`src/rtl/fu_div_iter.sv`:
```
// Iterative integer divide unit: restoring radix-2, one quotient bit per cycle.
// Divide-by-zero and signed overflow resolve at issue without iterating.
module fu_div_iter #(
  parameter int XLEN  = 32,
  parameter int TAG_W = 5
) (
  input  logic             clk,
  input  logic             rst_n,
  input  logic             in_valid,
  output logic             in_ready,
  input  logic [1:0]       in_op,
  input  logic [XLEN-1:0]  in_rs1,
  input  logic [XLEN-1:0]  in_rs2,
  input  logic [TAG_W-1:0] in_tag,
  input  logic             flush,
  output logic             out_valid,
  input  logic             out_ready,
  output logic [XLEN-1:0]  out_data,
  output logic [TAG_W-1:0] out_tag,
  output logic             busy
);
  localparam int CW = $clog2(XLEN) + 1;
  localparam logic [XLEN-1:0]  ZERO_C    = {XLEN{1'b0}};
  localparam logic [XLEN-1:0]  ONES_C    = {XLEN{1'b1}};
  localparam logic [XLEN-1:0]  MIN_C     = {1'b1, {(XLEN-1){1'b0}}};
  localparam logic [TAG_W-1:0] TAG_ZERO_C = {TAG_W{1'b0}};
  localparam logic [CW-1:0]    CNT_ZERO_C = {CW{1'b0}};
  localparam logic [CW-1:0]    CNT_ONE_C  = {{(CW-1){1'b0}}, 1'b1};
  localparam logic [CW-1:0]    LAST_C     = CW'(XLEN - 1);

  typedef enum logic [1:0] {IDLE = 2'd0, CALC = 2'd1, DONE = 2'd2} state_t;

  function automatic logic [XLEN-1:0] neg_if(input logic [XLEN-1:0] v, input logic neg);
    return neg ? (~v + {{(XLEN-1){1'b0}}, 1'b1}) : v;
  endfunction

  state_t            state_r, state_nx_s;
  logic [CW-1:0]     cnt_r;
  logic [1:0]        op_r;
  logic [TAG_W-1:0]  tag_r;
  logic              neg_q_r, neg_r_r;
  logic [XLEN-1:0]   dvs_r, quot_r, rem_r;
  logic [XLEN-1:0]   out_data_r;
  logic [TAG_W-1:0]  out_tag_r;

  logic              accept_s, retire_s, sgn_s, a_neg_s, b_neg_s;
  logic              dz_s, ovf_s, special_s, ge_s, last_s;
  logic [XLEN-1:0]   spec_data_s, diff_s, rem_nx_s, quot_nx_s, fin_data_s;
  logic [XLEN:0]     shift_s;

  // Handshake, FSM next state and status outputs
  always_comb begin
    in_ready   = 1'b0;
    out_valid  = 1'b0;
    busy       = 1'b0;
    state_nx_s = state_r;
    in_ready   = !flush && ((state_r == IDLE) || ((state_r == DONE) && out_ready));
    out_valid  = (state_r == DONE);
    busy       = (state_r != IDLE);
    accept_s   = in_valid && in_ready;
    retire_s   = out_valid && out_ready;
    case (state_r)
      IDLE: begin
        if (accept_s) state_nx_s = special_s ? DONE : CALC;
        else          state_nx_s = IDLE;
      end
      CALC: begin
        if (last_s) state_nx_s = DONE;
        else        state_nx_s = CALC;
      end
      DONE: begin
        if (accept_s)      state_nx_s = special_s ? DONE : CALC;
        else if (retire_s) state_nx_s = IDLE;
        else               state_nx_s = DONE;
      end
      default: state_nx_s = IDLE;
    endcase
    if (flush) state_nx_s = IDLE;
    else       state_nx_s = state_nx_s;
  end

  // Operand classification and the special-case result chosen at issue
  always_comb begin
    sgn_s       = !in_op[0];
    a_neg_s     = sgn_s && in_rs1[XLEN-1];
    b_neg_s     = sgn_s && in_rs2[XLEN-1];
    dz_s        = (in_rs2 == ZERO_C);
    ovf_s       = sgn_s && (in_rs1 == MIN_C) && (in_rs2 == ONES_C);
    special_s   = dz_s || ovf_s;
    spec_data_s = ZERO_C;
    if (in_op[1]) spec_data_s = dz_s ? in_rs1 : ZERO_C;
    else          spec_data_s = dz_s ? ONES_C : in_rs1;
  end

  // One restoring step on magnitudes, plus the sign-fixed final result
  always_comb begin
    shift_s    = {rem_r, quot_r[XLEN-1]};
    ge_s       = (shift_s >= {1'b0, dvs_r});
    // when the subtract succeeds the difference is below the divisor, so XLEN bits suffice
    diff_s     = shift_s[XLEN-1:0] - dvs_r;
    rem_nx_s   = ge_s ? diff_s : shift_s[XLEN-1:0];
    quot_nx_s  = {quot_r[XLEN-2:0], ge_s};
    last_s     = (cnt_r == LAST_C);
    fin_data_s = ZERO_C;
    if (op_r[1]) fin_data_s = neg_if(rem_nx_s, neg_r_r);
    else         fin_data_s = neg_if(quot_nx_s, neg_q_r);
  end

  // FSM state register
  always_ff @(posedge clk or negedge rst_n) begin
    if (!rst_n) state_r <= IDLE;
    else        state_r <= state_nx_s;
  end

  // Datapath: capture at issue, iterate in CALC, publish on entry to DONE
  always_ff @(posedge clk or negedge rst_n) begin
    if (!rst_n) begin
      cnt_r <= CNT_ZERO_C;  op_r <= 2'b00;  tag_r <= TAG_ZERO_C;
      neg_q_r <= 1'b0;  neg_r_r <= 1'b0;
      dvs_r <= ZERO_C;  quot_r <= ZERO_C;  rem_r <= ZERO_C;
      out_data_r <= ZERO_C;  out_tag_r <= TAG_ZERO_C;
    end else if (flush) begin
      cnt_r <= CNT_ZERO_C;  out_data_r <= ZERO_C;  out_tag_r <= TAG_ZERO_C;
    end else if (accept_s) begin
      cnt_r      <= CNT_ZERO_C;
      op_r       <= in_op;
      tag_r      <= in_tag;
      neg_q_r    <= a_neg_s ^ b_neg_s;
      neg_r_r    <= a_neg_s;
      dvs_r      <= neg_if(in_rs2, b_neg_s);
      quot_r     <= neg_if(in_rs1, a_neg_s);
      rem_r      <= ZERO_C;
      out_data_r <= special_s ? spec_data_s : ZERO_C;
      out_tag_r  <= special_s ? in_tag : TAG_ZERO_C;
    end else if (state_r == CALC) begin
      quot_r <= quot_nx_s;
      rem_r  <= rem_nx_s;
      cnt_r  <= cnt_r + CNT_ONE_C;
      if (last_s) begin
        out_data_r <= fin_data_s;
        out_tag_r  <= tag_r;
      end
    end else if (retire_s) begin
      out_data_r <= ZERO_C;
      out_tag_r  <= TAG_ZERO_C;
    end
  end

  assign out_data = out_data_r;
  assign out_tag  = out_tag_r;
endmodule

```
`config.mk`:
```
export PLATFORM = asap7
export DESIGN_NAME = fu_div_iter
export DESIGN_NICKNAME = d
export VERILOG_FILES = /design/src/rtl/fu_div_iter.sv
export SDC_FILE = /design/constraint.sdc
export NUM_CORES = 1
export LEC_CHECK = 0
export ABC_CLOCK_PERIOD_IN_PS = 580
export CAP_MARGIN = 0
export CORE_MARGIN = 1
export CORE_UTILIZATION = 45
export CORNER = BC
export CTS_BUF_LIST = BUFx8_ASAP7_75t_R BUFx16f_ASAP7_75t_R
export DETAILED_ROUTE_END_ITERATION = 8
export DONT_BUFFER_PORTS = 1
export PLACE_DENSITY = 0.63
export SETUP_SLACK_MARGIN = 10.0
export SLEW_MARGIN = 20
export SYNTH_ARGS = -nofsm -noshare
export SYNTH_HDL_FRONTEND = slang
export SYNTH_SLANG_ARGS = --single-unit
```
`constraint.sdc`:
```
# times in ps, capacitances in fF
create_clock -name clk -period 580 [get_ports clk]
set_input_delay 29 -clock clk [delete_from_list [all_inputs] [get_ports clk]]
set_output_delay 29 -clock clk [all_outputs]
set_load 1 [all_outputs]
```
==> results of run 1 <==
-- power by group --
group	internal (W)	switching [W]	leakage (nW)	total (W)
Combinational	0.000960	0.000888	113	0.00185
Sequential	0.000448	0.000163	16.4	0.000612
Clock	0.000298	0.000190	6.50	0.000488
-- per-stage QoR --
| stage | hold WS, ps | cell area, um^2 | utilization (%) |
|---|---|---|---|
| final | 3.87 | 226 | 50.9 |
| after global placement | 20.0 | 207 | 46.5 |
| after detailed placement | 20.3 | 207 | 46.5 |
| after global routing | 0.290 | 226 | 50.9 |
| after floorplan | 12.1 | 208 | - |
| after CTS | 0.527 | 226 | 50.9 |
-- how the worst max path moves through the flow --
stage	cells after the start	slack (ps)	from	end
after floorplan	15	115	in_rs2[4]	out_data[20]
after global placement	14	71	in_rs2[4]	out_data[26]
after detailed placement	14	67	in_rs2[4]	out_data[9]
after CTS	15	83	dvs_r[5]	out_data[31]
after global routing	15	68	rem_r[0]	out_data[31]
final	15	80	dvs_r[5]	out_data[31]
-- cells in the final DEF, fill, tap and decap left out, drive strengths merged, types with 11 or more instances in the layout --
cell and instances:
DFFASRHQN 149, AOI21 22, AO221 34, XNOR2 105, BUF 207, OR3 82, NAND2 93, AO31 11
XOR2 64, OA211 37, AND4 33, OAI21 48, AND5 11, AO21 161, AND2 95, INV 122
OAI22 35, TIEHI 149, MAJ 11, AND3 79, NOR2 25, OA21 123, AO22 21, OR2 21
-- flip-flops by register name, summed over array words and instances, names as in the netlist --
name	cells
dvs_r	32
neg_r_r	1
state_r	2
neg_q_r	1
op_r	1
cnt_r	6
out_data	32
out_tag	5
rem_r	32
quot_r	32
tag_r	5
-- cell families (layout without fill, tap and decap cells) --
group                      count (synthesis)  count (layout)  share of synthesized area [%]
AOI/OAI and AO/OA                        532             532                           30.3
buffers and inverters                    209             329                           6.07
xor gates and xnor gates                 169             169                           13.4
other                                      1             149                         0.0217
adders and majority gates                 12              12                          0.816
DFF                                      149             149                           28.0
and+or+nand+nor                          467             467                           21.4
-- area by class of cell --
type	count	share of cell area, %
Clock inverter	11	0.406
Tie cell	149	2.88
Tap cell	156	2.01
Clock buffer	20	2.58
Sequential cell	149	25.0
Inverter	111	2.14
Timing Repair Buffer	187	6.16
Multi-Input combinational cell	1180	58.9
-- metal layers --
layer  wire length [um]  vias up  GRT usage, %
M7                    0        -             0
M6                    0        0             0
M5                  129        0          2.50
M4                  616      111          3.67
M3                 2630     1107          24.2
M2                 2070     9238          29.1
M1                    -     5864             -
-- worst max-delay path: cells and delay by family, from the launching register on --
kind	cells	cell delay (ps)
AND/OR/NAND/NOR	6	185
AO/OA/AOI/OAI	7	168
flip-flops	1	54
XOR/XNOR	1	35
buffers and inverters	1	32
-- what timing repair did --
| action | 4_1_cts | 5_1_grt |
|---|---|---|
| hold buffers | 172 | 1 |
| hold endpoints to repair | 265 | 9 |
| setup buffers | 0 | 0 |
==> metrics.cfg, run 1 <==
[finish]
fillCellCount=2340
diodes=0
finalNonFillerCells=1963
register_area_um2=56.5
num-nets-final=1872
syn_to_final_growth_pct=12.1
drive_above_1_share_pct=39.6
multi_input_area_um2=133

[setup_path]
critical_path_class=reg -> reg
r2r-start=dvs_r[5]
crit_arrival_ps=544
cp_max_fo=14
crit_chain=XNOR2x2, AND2x2, AO32x1, AOI211x1, NAND2x1, AOI22x1, NAND2x1, BUFx3, AOI221x1, AND4x1, AND4x1, AND4x1, OA21x2, OA31x2, AO221x1
timing.rr.end=out_data[31]
reg2regPathDepth=15
start_kind=register
crit_required_ps=624
slowest_delay_ps=54
cp_common_cell=AND4x1
slowest_stage=DFFASRHQNx1
cp-end-kind=register
rrSetupSlack_ps=80

[sta]
finalSetupTns_ps=0
fin_crit_ps=500
max_slew_margin_pct=12.6
worst_slew_pin_slew_ps=280
slew_violations=0
fmax_ghz=2.00
skew_ps=8.21
hold_viol_final=0
finalCritPeriodShare_pct=86.2
setup_viol=0
rsz0062_at_grt=no
worst_slack_ps=79.8

[floorplanning]
dieArea_um2=538
dieHeight_um=23.2
initial_core_util_pct=45.4
die_x_um=23.2
core_area_um2=445
ios=116
rows=78

[clocking]
cts_made_buffers=17
cts_tree=built
cts_sinks=149
max-clock-path-buffers=2
clk_latency_ps=64
cts.reportedPaths.clkPinSlew_ps=10
cts_max_level=4
root_buffer=BUFx8

[detailed_routing]
routed_wl_um=5440
drc_errors=0
viasPerCell=8.31
dr.first_iter.drc_count=381
vias=16300
drt-pass1-iter-count=4
avgRoutedWirePerCell_um=2.77
ant_nets=0

[placed_design]
portBuffers=0
place.gp.congestion=0.595
dp_hpwl_um=3890
preCtsSetupSlack_ps=67.1
dp_cells=1759

[power_and_ir_drop]
powerDensity_nw_per_um2=13000
leakage_nw=136
max-vdd-ir-drop_v=0.00612
p_total_w=0.00295

[status]
status=complete, no violations

[global_route]
grt_pass1_wl_um=8100
grt_pass1_vias=14200
grt_max_degree=150
grtUsageTotal_pct=12.2
grt_overflow=0

[yosys]
synth-seq-cells=149
ys_async_sr_fraction_pct=100
seq_area_frac_synth_pct=28.0
post_synth.cell_area_avg_um2=0.131
synthCells=1539
synthDistinctLibCells=48
yosysWarnings=1
synth-main-ff-cell=DFFASRHQNx1
yosysTopAreaCell=DFFASRHQNx1
synth_area_leaders=DFFASRHQNx1 28%, XNOR2x2 8.3%, AO21x1 6.8%
yosysMostFrequentCell=AO21x1
netlist_area_um2=202
yosys-top-cells-count=158 x AO21x1, 149 x DFFASRHQNx1, 123 x OA21x2, 111 x INVx1, 105 x XNOR2x2
yosysTopAreaCellShare_pct=28.0

[hold_path]
holdCritStartpoint=in_rs1[20]
holdPathStages=3
holdCritPathClass=in -> reg
holdPathEnd=quot_r[20]

[job]
max_cap_viol_count=0

(Power assumes the default switching activity.)
==> run 2, diff against run 1 <==
--- a/config.mk
+++ b/config.mk
@@ -5,7 +5,7 @@
 export SDC_FILE = /design/constraint.sdc
 export NUM_CORES = 1
 export LEC_CHECK = 0
-export ABC_CLOCK_PERIOD_IN_PS = 580
+export ABC_CLOCK_PERIOD_IN_PS = 625
 export CAP_MARGIN = 0
 export CORE_MARGIN = 1
 export CORE_UTILIZATION = 45
==> constraint.sdc (replaced) <==
# times in ps, capacitances in fF
create_clock -name clk -period 625 [get_ports clk]
set_input_delay 31.25 -clock clk [delete_from_list [all_inputs] [get_ports clk]]
set_output_delay 31.25 -clock clk [all_outputs]
set_load 1 [all_outputs]
==> metrics.cfg, run 2 (same netlist as run 1, synthesis figures left out) <==
[status]
status=complete, no violations

[sta]
worst_slack_ps=107
slew_violations=0
worst_slew_pin_slew_ps=243
fmax_ghz=1.93
finalSetupTns_ps=0
skew_ps=8.38
setup_viol=0
max_slew_margin_pct=23.9
hold_viol_final=0
fin_crit_ps=518
rsz0062_at_grt=no
finalCritPeriodShare_pct=82.9

[setup_path]
crit_buf_inv=1
cp_max_fo=15
crit_arrival_ps=562
cp-end-kind=register
start_kind=register
slowest_delay_ps=63
reg2regPathDepth=15
critical_path_class=reg -> reg
timing.rr.end=out_data[31]
slowest_stage=DFFASRHQNx1
rrSetupSlack_ps=107
cp_common_cell=AND4x1
crit_chain=XNOR2x2, AND4x1, AND5x1, AND5x1, OR3x1, NOR2x1, BUFx3, AO21x1, AOI22x1, AND4x1, AND4x1, AND4x1, OA21x2, OA31x2, AO221x1
r2r-start=rem_r[28]
cp_top_family=simple AND/OR/NAND/NOR gates
crit_required_ps=668

[detailed_routing]
vias=16200
wl_m4_um=615
m3_length_um=2610
drc_errors=0
routed_wl_um=5430
viasPerCell=8.27
ant_nets=0
dr.first_iter.drc_count=426
drt-pass1-iter-count=4
avgRoutedWirePerCell_um=2.77
m2_length_um=2080

[finish]
design_area_um2=227
syn_to_final_growth_pct=12.2
finalNonFillerCells=1962
diodes=0
num-nets-final=1870
final_common_cell=BUFx2
drive_above_1_share_pct=39.5
final_cell_mix=172 x BUFx2, 158 x AO21x1, 149 x DFFASRHQNx1, 149 x TIEHIx1, 123 x OA21x2

[floorplanning]
initial_core_util_pct=45.4
core_area_um2=445
dieArea_um2=538
die_x_um=23.2
ios=116
rows=78
dieHeight_um=23.2

[global_route]
grt_pass1_wl_um=8010
grt_max_degree=149
grt_overflow=0
grtUsageTotal_pct=12.0
grt_pass1_vias=14100

[power_and_ir_drop]
powerDensity_nw_per_um2=12000
leakage_nw=136
max-vdd-ir-drop_v=0.00474

[placed_design]
dp_hpwl_um=3820
portBuffers=0
preCtsSetupSlack_ps=108
place.gp.congestion=0.594
dp_cells=1755
placed_cell_area_um2=207

[clocking]
cts_tree=built
cts.reportedPaths.clkPinSlew_ps=10
max-clock-path-buffers=2
cts_hold_buf=158
cts_made_buffers=17
postCtsSetupBuffers=0
cts_max_level=4
clk_latency_ps=65
cts_sinks=149
root_buffer=BUFx8

[hold_path]
holdCritPathClass=in -> async

[job]
max_cap_viol_count=0

run 2: cell count changes in the layout (fill, tap and decap cells not counted):
cell,before,now
BUFx3,14,10
BUFx8,5,3
INVx4,2,4
INVx1,113,114
BUFx16f,16,18
INVx3,2,1
CKINVDCx5p33,0,1
INVx2,0,3
INVx5,5,2
run 2: power breakdown:
part | switching (W) | internal, W
Combinational | 0.000817 | 0.000894
Sequential | 0.000153 | 0.000416
Clock | 0.000178 | 0.000263
run 2: cell type report:
type	count	area [um^2]
timing repair buffer	185	14.2
tie	149	6.52
fill	2361	218
clock buffer	18	5.48
sequential	149	56.5
inverter	111	4.86
multi-input combinational	1180	133
tap	156	4.55
clock inverter	14	1.25
run 2: layer usage:
metal	vias up	share of wire [%]	global-route usage (%)
M1	5861	-	-
M2	9199	38	28.7
M3	1069	48	23.8
M4	103	11	3.79
M5	0	2.2	2.53
M6	0	0	0
M7	-	0	0
run 2: worst max-delay path by stage:
stage	slack, ps	cells past startpoint	endpoint	start
final	107	15	out_data[31]	rem_r[28]
after global placement	110	14	out_data[9]	in_rs2[4]
after floorplan	158	15	out_data[20]	in_rs2[4]
after detailed placement	108	14	out_data[9]	in_rs2[4]
after global routing	96	15	out_data[31]	rem_r[28]
after CTS	117	15	out_data[31]	rem_r[28]
run 2: through the flow:
stage	hold slack [ps]	total power [W]	utilization, %
after CTS	0.0633	0.00271	50.6
after global routing	0.137	0.00281	51.0
after floorplan	14.3	0.00206	-
final	1.78	0.00272	51.0
after detailed placement	22.3	0.00222	46.5
after global placement	22.2	0.00221	46.5
run 2: tightest hold or removal path: cells and delay by family:
kind	cells	cell delay (ps)
buf+inv	3	57
==> run 3, diff against run 2 <==
--- a/config.mk
+++ b/config.mk
@@ -5,7 +5,7 @@
 export SDC_FILE = /design/constraint.sdc
 export NUM_CORES = 1
 export LEC_CHECK = 0
-export ABC_CLOCK_PERIOD_IN_PS = 625
+export ABC_CLOCK_PERIOD_IN_PS = 440
 export CAP_MARGIN = 0
 export CORE_MARGIN = 1
 export CORE_UTILIZATION = 45
@@ -13,7 +13,7 @@
 export CTS_BUF_LIST = BUFx8_ASAP7_75t_R BUFx16f_ASAP7_75t_R
 export DETAILED_ROUTE_END_ITERATION = 8
 export DONT_BUFFER_PORTS = 1
-export PLACE_DENSITY = 0.63
+export PLACE_DENSITY = 0.65
 export SETUP_SLACK_MARGIN = 10.0
 export SLEW_MARGIN = 20
 export SYNTH_ARGS = -nofsm -noshare
==> constraint.sdc (replaced) <==
# times in ps, capacitances in fF
create_clock -name clk -period 440 [get_ports clk]
set_input_delay 22 -clock clk [delete_from_list [all_inputs] [get_ports clk]]
set_output_delay 22 -clock clk [all_outputs]
set_load 1 [all_outputs]
==> metrics.cfg, run 3 (same netlist as run 1, synthesis figures left out) <==
[status]
status=complete, no violations

[setup_path]
slowest_stage=DFFASRHQNx1
start_kind=register
r2r-start=rem_r[28]
slowest_delay_ps=45
rrSetupSlack_ps=12
timing.rr.end=out_data[19]
critical_path_class=reg -> reg
crit_buf_inv=2
reg2regPathDepth=16
crit_required_ps=485
crit_chain=XNOR2x2, AND4x2, AND5x1, AND5x1, OR3x2, NOR2x2, BUFx6f, AND3x4, AOI221x1, AND4x1, AND4x2, BUFx6f, AO31x2, XNOR2x2, OAI21x1, AO221x1
cp_max_fo=6
crit_arrival_ps=472
cp_top_family=simple AND/OR/NAND/NOR gates
cp-end-kind=register

[global_route]
grt_pass1_vias=15000
grt_overflow=0
grt_pass1_wl_um=8370
grt_max_degree=139
grtUsageTotal_pct=12.5

[sta]
slew_violations=0
finalSetupTns_ps=0
max_slew_margin_pct=42.1
fin_crit_ps=428
setup_viol=0
fmax_ghz=2.34
worst_slack_ps=12.2
skew_ps=5.90
hold_viol_final=0
rsz0062_at_grt=yes
worst_slew_pin_slew_ps=185
finalCritPeriodShare_pct=97.2

[finish]
syn_to_final_growth_pct=20.6
final_common_cell=BUFx2
design_area_um2=244
diodes=0
num-nets-final=2042
drive_above_1_share_pct=45.8
fillCellCount=2407
final_util_pct=54.8
final_cell_mix=196 x BUFx2, 157 x AO21x1, 149 x DFFASRHQNx1, 149 x TIEHIx1, 144 x BUFx3
multi_input_area_um2=134
register_area_um2=56.5

[detailed_routing]
drc_errors=0
routed_wl_um=5640
avgRoutedWirePerCell_um=2.64
drt-pass1-iter-count=4
vias=16900
viasPerCell=7.94
ant_nets=0
dr.first_iter.drc_count=400

[hold_path]
holdCritPathClass=in -> reg
holdPathEnd=out_data[4]
holdCritStartpoint=in_rs1[4]
holdPathStages=4

[placed_design]
place.gp.congestion=0.603
portBuffers=0
preCtsSetupSlack_ps=-4.11
placed_cell_area_um2=217
dp_hpwl_um=4100

[floorplanning]
core_area_um2=445
dieHeight_um=23.2
initial_core_util_pct=45.4
dieArea_um2=538
ios=116
die_x_um=23.2
rows=78

[clocking]
clk_latency_ps=63
root_buffer=BUFx8
cts_made_buffers=17
cts_sinks=149
cts_max_level=4
cts_tree=built
max-clock-path-buffers=2
cts.reportedPaths.clkPinSlew_ps=13

[power_and_ir_drop]
max-vdd-ir-drop_v=0.00637
powerDensity_nw_per_um2=17600
leakage_nw=154

[job]
max_cap_viol_count=0

[run 3: cell count changes in the layout (fill, tap and decap cells not counted), moves of 3 or more]
cell    previous run  this run
AND3x1            79        74
BUFx2            172       196
BUFx6f             0        15
INVx1            114       110
INVx5              2         6
BUFx3             10       144
INVx4              4         1
AND3x2             0         3
[run 3: layout make-up]
class                      count  share of cell area, %
multi-input combinational   1180                   55.2
sequential                   149                   23.2
timing repair buffer         357                   12.1
tie                          149                   2.67
clock buffer                  19                   2.32
inverter                     111                   2.00
tap                          156                   1.87
clock inverter                13                  0.664
[run 3: per-stage QoR]
step	std cells	power (W)	hold WS (ps)
6_report	2134	0.00428	2.57
2_1_floorplan	1687	0.00293	5.10
3_3_place_gp	1865	0.00335	13.4
3_5_place_dp	1865	0.00337	13.2
4_1_cts	2108	0.00417	0.132
5_1_grt	2134	0.00441	0.571
[run 3: how the worst max path moves through the flow]
| stage | start | to | slack [ps] | cells after the start |
|---|---|---|---|---|
| after CTS | rem_r[17] | out_data[19] | 8 | 17 |
| after detailed placement | in_rs1[4] | out_data[9] | -4 | 15 |
| final | rem_r[28] | out_data[19] | 12 | 16 |
| after global placement | in_rs1[4] | out_data[9] | 0.2 | 15 |
| after floorplan | in_rs2[1] | out_data[20] | 4 | 15 |
| after global routing | dvs_r[0] | out_data[26] | 5 | 18 |
[run 3: report_power, final]
part           total [W]  leakage (nW)  switching [W]  internal (W)
registers       0.000756          16.4       0.000166      0.000590
clock network   0.000647          6.59       0.000260      0.000387
logic            0.00288           131        0.00131       0.00157
total            0.00428           154        0.00174       0.00254
[run 3: worst min-delay path, stage by stage]
cell	delay [ps]
BUFx2	12
OA21x2	16
OA21x2	15
AO21x1	12
[run 3: timing repair]
action	4_1_cts	5_1_grt
endpoints found under the hold margin	267	15
cloned	1	1
setup endpoints to repair	11	15
pin swaps	9	39
hold buffers	195	2
setup buffers	15	22
[run 3: per-layer routing]
metal / share of wire, % / wire length [um] / vias to the layer above / track usage [%]
M1: - / - / 6204 / -
M2: 37 / 2090 / 9469 / 29.4
M3: 50 / 2810 / 1181 / 26.1
M4: 11 / 613 / 94 / 2.70
M5: 2.2 / 123 / 0 / 2.45
M6: 0 / 0 / 0 / 0
M7: 0 / 0 / - / 0
